`config.mk`:
```
export PLATFORM = asap7
export DESIGN_NAME = text_block_writer
export DESIGN_NICKNAME = d
export VERILOG_FILES = /design/src/rtl/term_defs_pkg.sv /design/src/rtl/text_block_writer.sv
export SDC_FILE = /design/constraint.sdc
export NUM_CORES = 1
export LEC_CHECK = 0
export BUFFER_PORTS_ARGS = -buffer_cell BUFx2_ASAP7_75t_R
export CAP_MARGIN = 25
export CORE_MARGIN = 1
export CORE_UTILIZATION = 61
export CORNER = WC
export DETAILED_ROUTE_END_ITERATION = 10
export GPL_ROUTABILITY_DRIVEN = 0
export PLACE_DENSITY_LB_ADDON = 0.12
export SYNTH_ARGS = -nofsm -noshare
export SYNTH_HDL_FRONTEND = slang
export SYNTH_SLANG_ARGS = --single-unit
```
`constraint.sdc`:
```
# times in ps, capacitances in fF
create_clock -name clk -period 2070 [get_ports clk]
set_clock_uncertainty 10 [all_clocks]
set_input_delay 207 -clock clk [delete_from_list [all_inputs] [get_ports clk]]
set_output_delay 207 -clock clk [all_outputs]
set_load 0.5 [all_outputs]
```
`src/rtl/term_defs_pkg.sv`:
```
// Shared terminal geometry, cell format and block-writer state encoding.
package term_defs;

    localparam int COLS   = 80;
    localparam int ROWS   = 25;
    localparam int CELLS  = COLS * ROWS;
    localparam int ADDR_W = 11;
    localparam int DATA_W = 16;

    localparam logic [DATA_W-1:0] BLANK_CELL = 16'h0720;

    // CELLS at address width and at the one-bit-wider source-sum width
    localparam logic [ADDR_W-1:0] CELLS_A = ADDR_W'(CELLS);
    localparam logic [ADDR_W:0]   CELLS_W = (ADDR_W + 1)'(CELLS);

    typedef enum logic [1:0] {
        IDLE,
        RUN,
        DRAIN,
        DONE
    } state_t;

endpackage

```
`src/rtl/text_block_writer.sv`:
```
// Bulk fill/copy engine for the text cell RAM write port: issues one cell per
// clock (read at p0), writes it one clock later (p1) from RAM data or the fill value.
module text_block_writer
    import term_defs::*;
(
    input  logic              clk,
    input  logic              resetn,
    input  logic              wr_start,
    input  logic [ADDR_W-1:0] wr_begin,
    input  logic [ADDR_W-1:0] wr_end,
    input  logic [DATA_W-1:0] wr_data,
    input  logic [ADDR_W-1:0] wr_offset,
    output logic              busy,
    output logic              done,
    output logic              mem_rd_en,
    output logic [ADDR_W-1:0] mem_raddr,
    input  logic [DATA_W-1:0] mem_rdata,
    output logic              mem_we,
    output logic [ADDR_W-1:0] mem_waddr,
    output logic [DATA_W-1:0] mem_wdata
);

    state_t            state;
    logic [ADDR_W-1:0] cur;
    logic [ADDR_W-1:0] end_r;
    logic [ADDR_W-1:0] off_r;
    logic [DATA_W-1:0] data_r;

    logic [ADDR_W-1:0] dst_p0, dst_p1;
    logic              copy_p0, copy_p1;
    logic              vld_p0, vld_p1;

    logic [ADDR_W-1:0] start_end;
    logic [ADDR_W-1:0] iss_addr;
    logic [ADDR_W-1:0] iss_off;
    logic [ADDR_W:0]   iss_src;
    logic              iss_copy;
    logic              issue;

    // The first cell is issued straight from the wr_* inputs so reads begin
    // the cycle after start is sampled.
    always_comb begin
        start_end = (wr_end > CELLS_A) ? CELLS_A : wr_end;
        iss_addr  = (state == IDLE) ? wr_begin : cur;
        iss_off   = (state == IDLE) ? wr_offset : off_r;
        iss_src   = {1'b0, iss_addr} + {1'b0, iss_off};
        iss_copy  = (iss_off != '0) && (iss_src < CELLS_W);
        issue     = ((state == IDLE) && wr_start && (wr_begin < start_end)) ||
                    ((state == RUN) && (cur != end_r));
    end

    always_ff @(posedge clk) begin
        if (!resetn) begin
            state     <= IDLE;
            cur       <= '0;
            end_r     <= '0;
            off_r     <= '0;
            data_r    <= '0;
            busy      <= 1'b0;
            done      <= 1'b0;
            mem_rd_en <= 1'b0;
            mem_raddr <= '0;
            dst_p0    <= '0;
            copy_p0   <= 1'b0;
            vld_p0    <= 1'b0;
            dst_p1    <= '0;
            copy_p1   <= 1'b0;
            vld_p1    <= 1'b0;
        end else begin
            // ---- p0 -> p1: issued cell moves to the write stage ----
            dst_p1  <= dst_p0;
            copy_p1 <= copy_p0;
            vld_p1  <= vld_p0;

            // ---- issue stage p0 ----
            done      <= 1'b0;
            vld_p0    <= issue;
            copy_p0   <= issue && iss_copy;
            mem_rd_en <= issue && iss_copy;
            mem_raddr <= (issue && iss_copy) ? iss_src[ADDR_W-1:0] : '0;
            if (issue) begin
                dst_p0 <= iss_addr;
                cur    <= iss_addr + ADDR_W'(1);
            end

            case (state)
                IDLE: begin
                    if (wr_start) begin
                        end_r  <= start_end;
                        off_r  <= wr_offset;
                        data_r <= wr_data;
                        if (issue) begin
                            state <= RUN;
                            busy  <= 1'b1;
                        end else begin
                            done <= 1'b1;
                        end
                    end
                end
                RUN: begin
                    if (cur == end_r) begin
                        state <= DRAIN;
                    end
                end
                DRAIN: begin
                    state <= DONE;
                    busy  <= 1'b0;
                    done  <= 1'b1;
                end
                DONE: begin
                    state <= IDLE;
                end
                default: begin
                    state <= IDLE;
                    busy  <= 1'b0;
                end
            endcase
        end
    end

    // ---- write stage p1 ----
    assign mem_we    = vld_p1;
    assign mem_waddr = dst_p1;
    assign mem_wdata = copy_p1 ? mem_rdata : data_r;

endmodule

```
==> results of run 1 <==
[path summary, 6_finish.rpt]
| kind | start | end | slack [ps] |
|---|---|---|---|
| max | state[0] | mem_raddr[4] | 1220 |
| min | vld_p0 | mem_we | 62 |
| max reg2reg | state[0] | mem_raddr[4] | 1220 |
| min reg2reg | vld_p0 | mem_we | 62 |
[layout make-up]
| class | count | area (µm²) |
|---|---|---|
| fillers | 712 | 42.95 |
| multi-input cells | 416 | 45.78 |
| well taps | 84 | 2.449 |
| clock inverters | 6 | 0.8165 |
| inverters | 80 | 3.499 |
| repair buffers | 114 | 8.311 |
| flip-flops and latches | 90 | 26.24 |
| clock buffers | 10 | 0.9914 |
[cell families (layout without fill, tap and decap cells)]
group / Yosys count / in the layout / share of synthesized area
adders and majority gates: 8 / 8 / 0.01360
xor gates and xnor gates: 47 / 47 / 0.09147
buffers and inverters: 164 / 210 / 0.1277
AOI/OAI and AO/OA: 169 / 169 / 0.2359
and+or+nand+nor: 192 / 192 / 0.2135
DFF: 90 / 90 / 0.3179
[stage by stage]
stage / std cells / hold WS (ps) / power (W) / cell area (µm²) / utilization
after global routing: 800 / 63.70 / 0.0002707 / 88.09 / 0.6722
after floorplan: 670 / 61.70 / 0.0002327 / 82.57 / -
after detailed placement: 784 / 62.02 / 0.0002386 / 86.28 / 0.6584
final: 800 / 61.50 / 0.0002606 / 88.09 / 0.6722
after global placement: 784 / 62.56 / 0.0002369 / 86.28 / 0.6584
after CTS: 800 / 61.80 / 0.0002606 / 88.09 / 0.6722
[cell usage after synthesis, types with 7 or more instances]
| cell | number | area (µm²) |
|---|---|---|
| NOR2x1 | 29 | 2.537 |
| AND2x2 | 51 | 4.461 |
| DFFHQNx1 | 90 | 26.24 |
| AOI211x1 | 7 | 1.225 |
| AND4x1 | 8 | 0.8165 |
| NAND2x1 | 32 | 2.799 |
| OA21x2 | 24 | 2.449 |
| OR2x2 | 28 | 2.449 |
| XNOR2x2 | 29 | 4.651 |
| MAJx2 | 7 | 0.9185 |
| BUFx6f | 11 | 1.604 |
| XOR2x2 | 17 | 2.726 |
| BUFx2 | 67 | 4.884 |
| OA211x2 | 48 | 5.599 |
| AND3x1 | 22 | 1.925 |
| OA22x2 | 11 | 1.604 |
| AO21x1 | 51 | 4.461 |
| AOI21x1 | 8 | 0.9331 |
| INVx1 | 80 | 3.499 |
| OR3x1 | 9 | 0.7873 |
[where the power goes]
part	switching (W)	total, W	internal, W
Combinational	0.0000736	0.000161	0.0000871
Clock	0.0000149	0.0000230	0.00000804
Sequential	0.00000938	0.0000761	0.0000665
[state kept, by name (all words and copies together), names as in the netlist]
| name | count |
|---|---|
| busy | 1 |
| copy_p0 | 1 |
| done | 1 |
| end_r | 11 |
| vld_p0 | 1 |
| mem_we | 1 |
| copy_p1 | 1 |
| data_r | 16 |
| cur | 11 |
| state | 2 |
| mem_raddr | 11 |
| off_r | 11 |
| mem_waddr | 11 |
| dst_p0 | 11 |
[critical path, stage by stage (launching register included)]
cell and delay [ps]:
DFFHQNx1 81, BUFx2 78, NAND2x2 142, OR2x2 80, AND2x2 36, FAx1 38, OA31x2 46, MAJx2 51
OA21x2 44, XOR2x2 54, AOI211x1 20, NAND3x1 67, OA211x2 62
[metal layers]
metal  wire [µm]  GRT usage  up-vias
M6             0          0        0
M2           589     0.2396     2918
M1             -          -     2264
M5            74    0.03725        0
M7             0          0        -
M4           161    0.03302       76
M3           727     0.2020      359
==> metrics.cfg, run 1 <==
[routing]
dr.pass1.iters = 4
avgViaCountPerCell = 7.021
initialDrtViolationCount = 93
postRouteWirelength_um = 1552
antenna_left = 0
drc = 0
route.vias.total = 5617
wl_per_cell_um = 1.940

[synth]
ys_ff_latch = 90
synth-seq-area-share = 0.3179
async_flop_share = 0
syn-num-nets = 739
synth.avg_cell_area_um2 = 0.1232
synth_ff_type = DFFHQNx1
ys_types = 39
synthCells = 670
syn_area_um2 = 82.57
ys.warnings.count = 1

[layout]
layout-area-overhead-vs-synth_pct = 6.692
mostFrequentLayoutCells = BUFx2 (115), DFFHQNx1 (90), INVx1 (80)
drive_above_1_share = 0.4930
insertedDiodeCount = 0
nNetsFinal = 780
layout_commonest_cell = BUFx2

[cts]
cts_buffer_depth = 2
cts_resized = 0
clk_pin_slew_worst_paths_ps = 46
hold_buffers = 0
cts_root_buf = BUFx4
clk_latency_ps = 99
cts.sinks = 90
cts_tree = done
h-tree-depth = 3
cts_setup_buffers = 0
cts_made_buffers = 9

[place]
dpl_worst_slack_ps = 1246
portBuffers = 109
place_hpwl_um = 1196

[worst_setup_path]
worstPathArrival_ps = 915
critPathLaunchType = flip-flop
required_ps = 2135
ff2ff_path_depth = 12
endpoint_kind = flip-flop
path_class = reg2reg
crit_path_max_fanout = 41

[global_route]
grt_overflow = 0
grt_pass1_wl_um = 2445
groute.usage.overall = 0.1046
grt_pass1_vias = 5280
grt_start_max_net_pins = 44

[power_and_ir_drop]
ir_drop_mv = 1.061
pwr_density_cell_mw_per_mm2 = 2958
leakage_nw = 1014

[timing]
tightestPinTransition_ps = 260.3
final.setup.tns_ps = 0
min_period_ps = 849.8
max_freq_mhz = 1177
maxSlewViolCount = 0
setup_ws_ps = 1220
setup_violations = 0
relSlewSlack = 0.1867
min_period_over_period = 0.4105
rsz0062_at_grt = false
finalHoldViolCount = 0

[floorplan]
ios = 110
die_w_um = 13.63
core_area_um2 = 131.0
initial_core_util = 0.6301
dieArea_um2 = 185.9
row_count = 42
die_y_um = 13.63

[flow_run]
cap_violations = 0

[run_status]
run_status = completed

[hold_path]
hold_path.class = reg2reg
hold_depth = 1

Power figures use the tool's default switching activity.
==> inputs of run 2 (changes only) <==
--- a/config.mk
+++ b/config.mk
@@ -5,10 +5,11 @@
 export SDC_FILE = /design/constraint.sdc
 export NUM_CORES = 1
 export LEC_CHECK = 0
+export ABC_AREA = 1
 export BUFFER_PORTS_ARGS = -buffer_cell BUFx2_ASAP7_75t_R
 export CAP_MARGIN = 25
 export CORE_MARGIN = 1
-export CORE_UTILIZATION = 61
+export CORE_UTILIZATION = 52
 export CORNER = WC
 export DETAILED_ROUTE_END_ITERATION = 10
 export GPL_ROUTABILITY_DRIVEN = 0
==> constraint.sdc (replaced) <==
# times in ps, capacitances in fF
create_clock -name clk -period 720 [get_ports clk]
set_clock_uncertainty 10 [all_clocks]
set_input_delay 72 -clock clk [delete_from_list [all_inputs] [get_ports clk]]
set_output_delay 72 -clock clk [all_outputs]
set_load 0.5 [all_outputs]
==> metrics.cfg, run 2 <==
[synth]
synth.avg_cell_area_um2 = 0.1291
synthCells = 653
ys_top_cells_by_area = DFFHQNx1 (31%), AOI21x1 (11%), NAND2x1 (8.1%)
synthTopCellsByCount = DFFHQNx1 (90), AOI21x1 (81), NAND2x1 (78), INVx1 (73), NOR2x1 (54)
syn_area_um2 = 84.30
synth_top_area_cell = DFFHQNx1
ys_ff_latch = 90
syn-num-nets = 722
synth_most_common_cell = DFFHQNx1
ys.warnings.count = 1
ys_types = 34
synth-seq-area-share = 0.3113
yosys.area.top_type_share = 0.3113
async_flop_share = 0
synth_ff_type = DFFHQNx1

[timing]
max_freq_mhz = 1477
timing.hold.ws_ps = 4.176
relSlewSlack = 0.3063
rsz0062_at_grt = false
min_period_ps = 677.2
final.setup.tns_ps = 0
tightestPinTransition_ps = 222.0
finalHoldViolCount = 0
setup_violations = 0
min_period_over_period = 0.9405
maxSlewViolCount = 0

[place]
dpl-instance-area_um2 = 91.64
portBuffers = 109
place_hpwl_um = 1259

[power_and_ir_drop]
pwr_density_cell_mw_per_mm2 = 5980
leakage_nw = 1058
ir_drop_mv = 2.147
power_w = 0.0005700

[cts]
cts_resized = 0
cts_tree = done
h-tree-depth = 3
cts_buffer_depth = 2
clk_latency_ps = 96
clk_pin_slew_worst_paths_ps = 40
cts_root_buf = BUFx4
cts_made_buffers = 9
cts.sinks = 90

[worst_setup_path]
path_class = reg2reg
worstPathArrival_ps = 740
crit_family = simple AND/OR/NAND/NOR gates
crit_slowest_cell = DFFHQNx3
endpoint_kind = flip-flop
crit_chain = AND2x2 > BUFx3 > OAI21x1 > BUFx2 > NAND2x2 > NOR2x2 > AND3x1 > AND3x1 > AND3x2 > NAND2x1 > XOR2x2 > AOI21x1
critical_path_buf_inv_count = 2
crit_top_cell = AND3x1
required_ps = 783
critPathLaunchType = flip-flop
cpPeakStageDelay_ps = 142
crit_path_max_fanout = 14

[routing]
avgViaCountPerCell = 6.497
wl_m2_um = 621
drc = 0
wl_per_cell_um = 1.803
m4_length_um = 121
dr.pass1.iters = 3
initialDrtViolationCount = 76
route.vias.total = 5607
antenna_left = 0
postRouteWirelength_um = 1556
route.m3.wl_um = 741

[layout]
final_cell_area_um2 = 95.31
drive_above_1_share = 0.3956
nNetsFinal = 835
layout_commonest_cell = BUFx2
layout-area-overhead-vs-synth_pct = 13.06
mostFrequentLayoutCells = BUFx2 (140), DFFHQNx1 (87), AOI21x1 (81)
insertedDiodeCount = 0
nFillCells = 892
top_register = data_r
largest_reg_flops = 16

[floorplan]
die_w_um = 14.73
row_count = 46
initial_core_util = 0.5349
core_area_um2 = 157.6
ios = 110
die_y_um = 14.73
dieArea_um2 = 217.0

[global_route]
busiest_layer = M2
grt_start_max_net_pins = 43
m3_usage = 0.1826
grt_overflow = 0
groute.usage.overall = 0.09152
gr-usage-m2 = 0.2047
grt_pass1_wl_um = 2558
m4_usage = 0.02613
grt_pass1_vias = 5487

[flow_run]
cap_violations = 0

[run_status]
run_status = completed

[hold_path]
hold_path.class = in2reg

## run 2: stage by stage
stage          setup slack, ps    util  instances
3_3_place_gp             45.36  0.5814        827
5_1_grt                  7.088  0.6047        863
6_report                 42.83  0.6047        863
3_5_place_dp             33.63  0.5814        827
4_1_cts                  28.91  0.6033        861
2_1_floorplan           -26.97       -        653
## run 2: where the power goes
part / total (W) / internal (W) / switching, W / leakage (nW)
logic: 0.000302 / 0.000135 / 0.000167 / 768
clock network: 0.0000818 / 0.0000408 / 0.0000409 / 39.5
registers: 0.000186 / 0.000164 / 0.0000214 / 250
## run 2: path summary, 6_finish.rpt
| path | startpoint | to | slack, ps | cells after the start |
|---|---|---|---|---|
| max reg2reg | state[1] | cur[10] | 43 | 12 |
| min | wr_end[0] | end_r[0] | 4 | 3 |
| min reg2reg | vld_p0 | mem_we | 62 | 1 |
| max | state[1] | cur[10] | 43 | 12 |
## run 2: cells by family (layout without fill, tap and decap cells)
logic type / Yosys count / in the layout / synth area share
compound gates: 197 / 197 / 0.2625
xor+xnor: 36 / 36 / 0.06849
fa+ha+maj: 2 / 2 / 0.003978
buf+inv: 121 / 239 / 0.09997
flops: 90 / 90 / 0.3113
simple gates: 207 / 207 / 0.2537
## run 2: repair_timing
item,CTS,global route
endpoints found under the hold margin,18,1
hold buffers,18,1
setup endpoints to repair,0,2
setup buffers,0,1
## run 2: routing by layer
layer | vias up | share of wire
M1 | 2332 | -
M2 | 2984 | 0.40
M3 | 222 | 0.48
M4 | 69 | 0.078
M5 | 0 | 0.046
M6 | 0 | 0
M7 | - | 0
## run 2: layout make-up
class,count,area (µm²),share of cell area
multi-input combinational,442,49.63,0.5207
sequential,90,26.30,0.2760
timing repair buffer,147,11.12,0.1167
inverter,76,3.426,0.03595
tap,92,2.683,0.02815
clock buffer,13,1.837,0.01927
clock inverter,3,0.3062,0.003212
## run 2: worst register-to-register path, delay by kind of cell, from the launching register on
family | cells | stage delay (ps)
compound gates | 2 | 56
simple gates | 7 | 302
buf+inv | 2 | 103
flops | 1 | 142
xor+xnor | 1 | 43
==> inputs of run 3 (changes only) <==
--- a/config.mk
+++ b/config.mk
@@ -13,7 +13,7 @@
 export CORNER = WC
 export DETAILED_ROUTE_END_ITERATION = 10
 export GPL_ROUTABILITY_DRIVEN = 0
-export PLACE_DENSITY_LB_ADDON = 0.12
+export PLACE_DENSITY = 0.79
 export SYNTH_ARGS = -nofsm -noshare
 export SYNTH_HDL_FRONTEND = slang
 export SYNTH_SLANG_ARGS = --single-unit
==> metrics.cfg, run 3 (synthesis gave the netlist of run 2 again) <==
[worst_setup_path]
path_class = reg2reg
worst_r2r_startpoint = state[1]
rr_endpoint = mem_raddr[0]
crit_chain = BUFx10 > AOI21x1 > INVx1 > NAND2x2 > XOR2x2 > NAND2x1 > NOR2x1 > NAND2x1 > AOI21x1 > NOR2x2 > NOR3x1 > NAND2x1 > OAI21x1 > BUFx6f > NOR2x1
required_ps = 786
ff2ff_path_depth = 15
worst-r2r-setup-slack_ps = 25
worstPathArrival_ps = 761
endpoint_kind = flip-flop
crit_slowest_cell = DFFHQNx3
crit_top_cell = NAND2x1
cpPeakStageDelay_ps = 142
critPathLaunchType = flip-flop
crit_path_max_fanout = 28

[layout]
largest_reg_flops = 16
drive_above_1_share = 0.3948
final_util = 0.6041
mostFrequentLayoutCells = BUFx2 (142), DFFHQNx1 (87), AOI21x1 (81)
nNetsFinal = 834
insertedDiodeCount = 0
nFillCells = 830
layout_commonest_cell = BUFx2
layout-area-overhead-vs-synth_pct = 12.94
stdcell_count = 862
top_register = data_r

[cts]
h-tree-depth = 3
cts.sinks = 90
clk_pin_slew_worst_paths_ps = 40
cts_root_buf = BUFx4
cts_tree = done
cts_buffer_depth = 2
cts_made_buffers = 9
clk_latency_ps = 98

[routing]
dr.pass1.iters = 4
route.vias.total = 5708
m4_length_um = 121
antenna_left = 0
wl_per_cell_um = 1.828
initialDrtViolationCount = 82
drc = 0
wl_m2_um = 569
avgViaCountPerCell = 6.622
route.m3.wl_um = 801
postRouteWirelength_um = 1576

[place]
place_hpwl_um = 1269
dpl_worst_slack_ps = 31.77
place_inst = 826
portBuffers = 109

[floorplan]
dieArea_um2 = 217.0
core_area_um2 = 157.6
ios = 110
die_w_um = 14.73
die_y_um = 14.73
initial_core_util = 0.5349
row_count = 46

[timing]
setup_ws_ps = 25.44
relSlewSlack = 0.3280
maxSlewViolCount = 0
min_period_ps = 694.6
min_period_over_period = 0.9647
max_freq_mhz = 1440
tightestPinTransition_ps = 215.0
timing.hold.ws_ps = 7.809
finalHoldViolCount = 0
setup_violations = 0

[global_route]
grt_overflow = 0
grt_pass1_wl_um = 2574
grt_pass1_vias = 5671
groute.usage.overall = 0.09184
grt_start_max_net_pins = 42

[power_and_ir_drop]
seqPwrFrac = 0.325
power_w = 0.0005709
power_frac_comb = 0.529
switchingPower_w = 0.0002299
p_int_w = 0.0003399
ir_drop_mv = 1.739
clkPwrFrac = 0.146
leakage_nw = 1054
swShare = 0.4028
pwr_density_cell_mw_per_mm2 = 5996

[hold_path]
min_from = wr_end[7]
hold_depth = 2
min_to = end_r[7]
hold_path.class = in2reg

[flow_run]
cap_violations = 0

[run_status]
run_status = completed

[run 3: per-stage QoR]
stage               setup TNS [ps]  instance area, µm²
floorplan                   -266.2               84.30
global placement                 0               91.49
detailed placement               0               91.49
CTS                              0               94.97
global route                -3.806               95.21
finish                           0               95.21
[run 3: layout make-up]
cell class	count	area, µm²	area share
multi-input combinational	442	49.63	0.5213
sequential	90	26.30	0.2763
timing repair buffer	146	10.99	0.1155
inverter	76	3.426	0.03599
tap	92	2.683	0.02818
clock buffer	13	1.881	0.01975
clock inverter	3	0.2916	0.003063
[run 3: how the worst max path moves through the flow]
stage	from	cells past startpoint	slack [ps]	end
final	state[1]	15	25	mem_raddr[0]
after detailed placement	state[1]	15	32	mem_raddr[0]
after global routing	state[1]	15	-2	mem_raddr[1]
after global placement	state[1]	15	44	mem_raddr[0]
after CTS	state[1]	15	26	mem_raddr[0]
after floorplan	state[0]	18	-27	mem_raddr[6]
[run 3: per-layer routing]
metal,vias to the layer above,global-route usage,share of wire
M1,2330,-,-
M2,3009,0.1951,0.36
M3,282,0.1903,0.51
M4,87,0.02520,0.077
M5,0,0.03591,0.052
M6,0,0,0
M7,-,0,0
[run 3: power by group through the flow]
stage	registers (W)	logic [W]	clock network (W)
2_1_floorplan	0.000186	0.000273	0
5_1_grt	0.000188	0.000318	0.0000873
3_5_place_dp	0.000191	0.000301	0
4_1_cts	0.000186	0.000303	0.0000841
3_3_place_gp	0.000191	0.000297	0
6_report	0.000186	0.000302	0.0000832
[run 3: worst max-delay path, delay by kind of cell, from the launching register on]
family	cells	cell delay [ps]
compound gates	3	65
xor+xnor	1	60
buf+inv	3	145
flops	1	142
simple gates	8	240
[run 3: repair_timing]
item | CTS | global route
endpoints found under the setup margin | 0 | 2
gates resized for setup | 0 | 3
setup buffers | 0 | 0
hold buffers | 18 | 2
endpoints found under the hold margin | 18 | 2
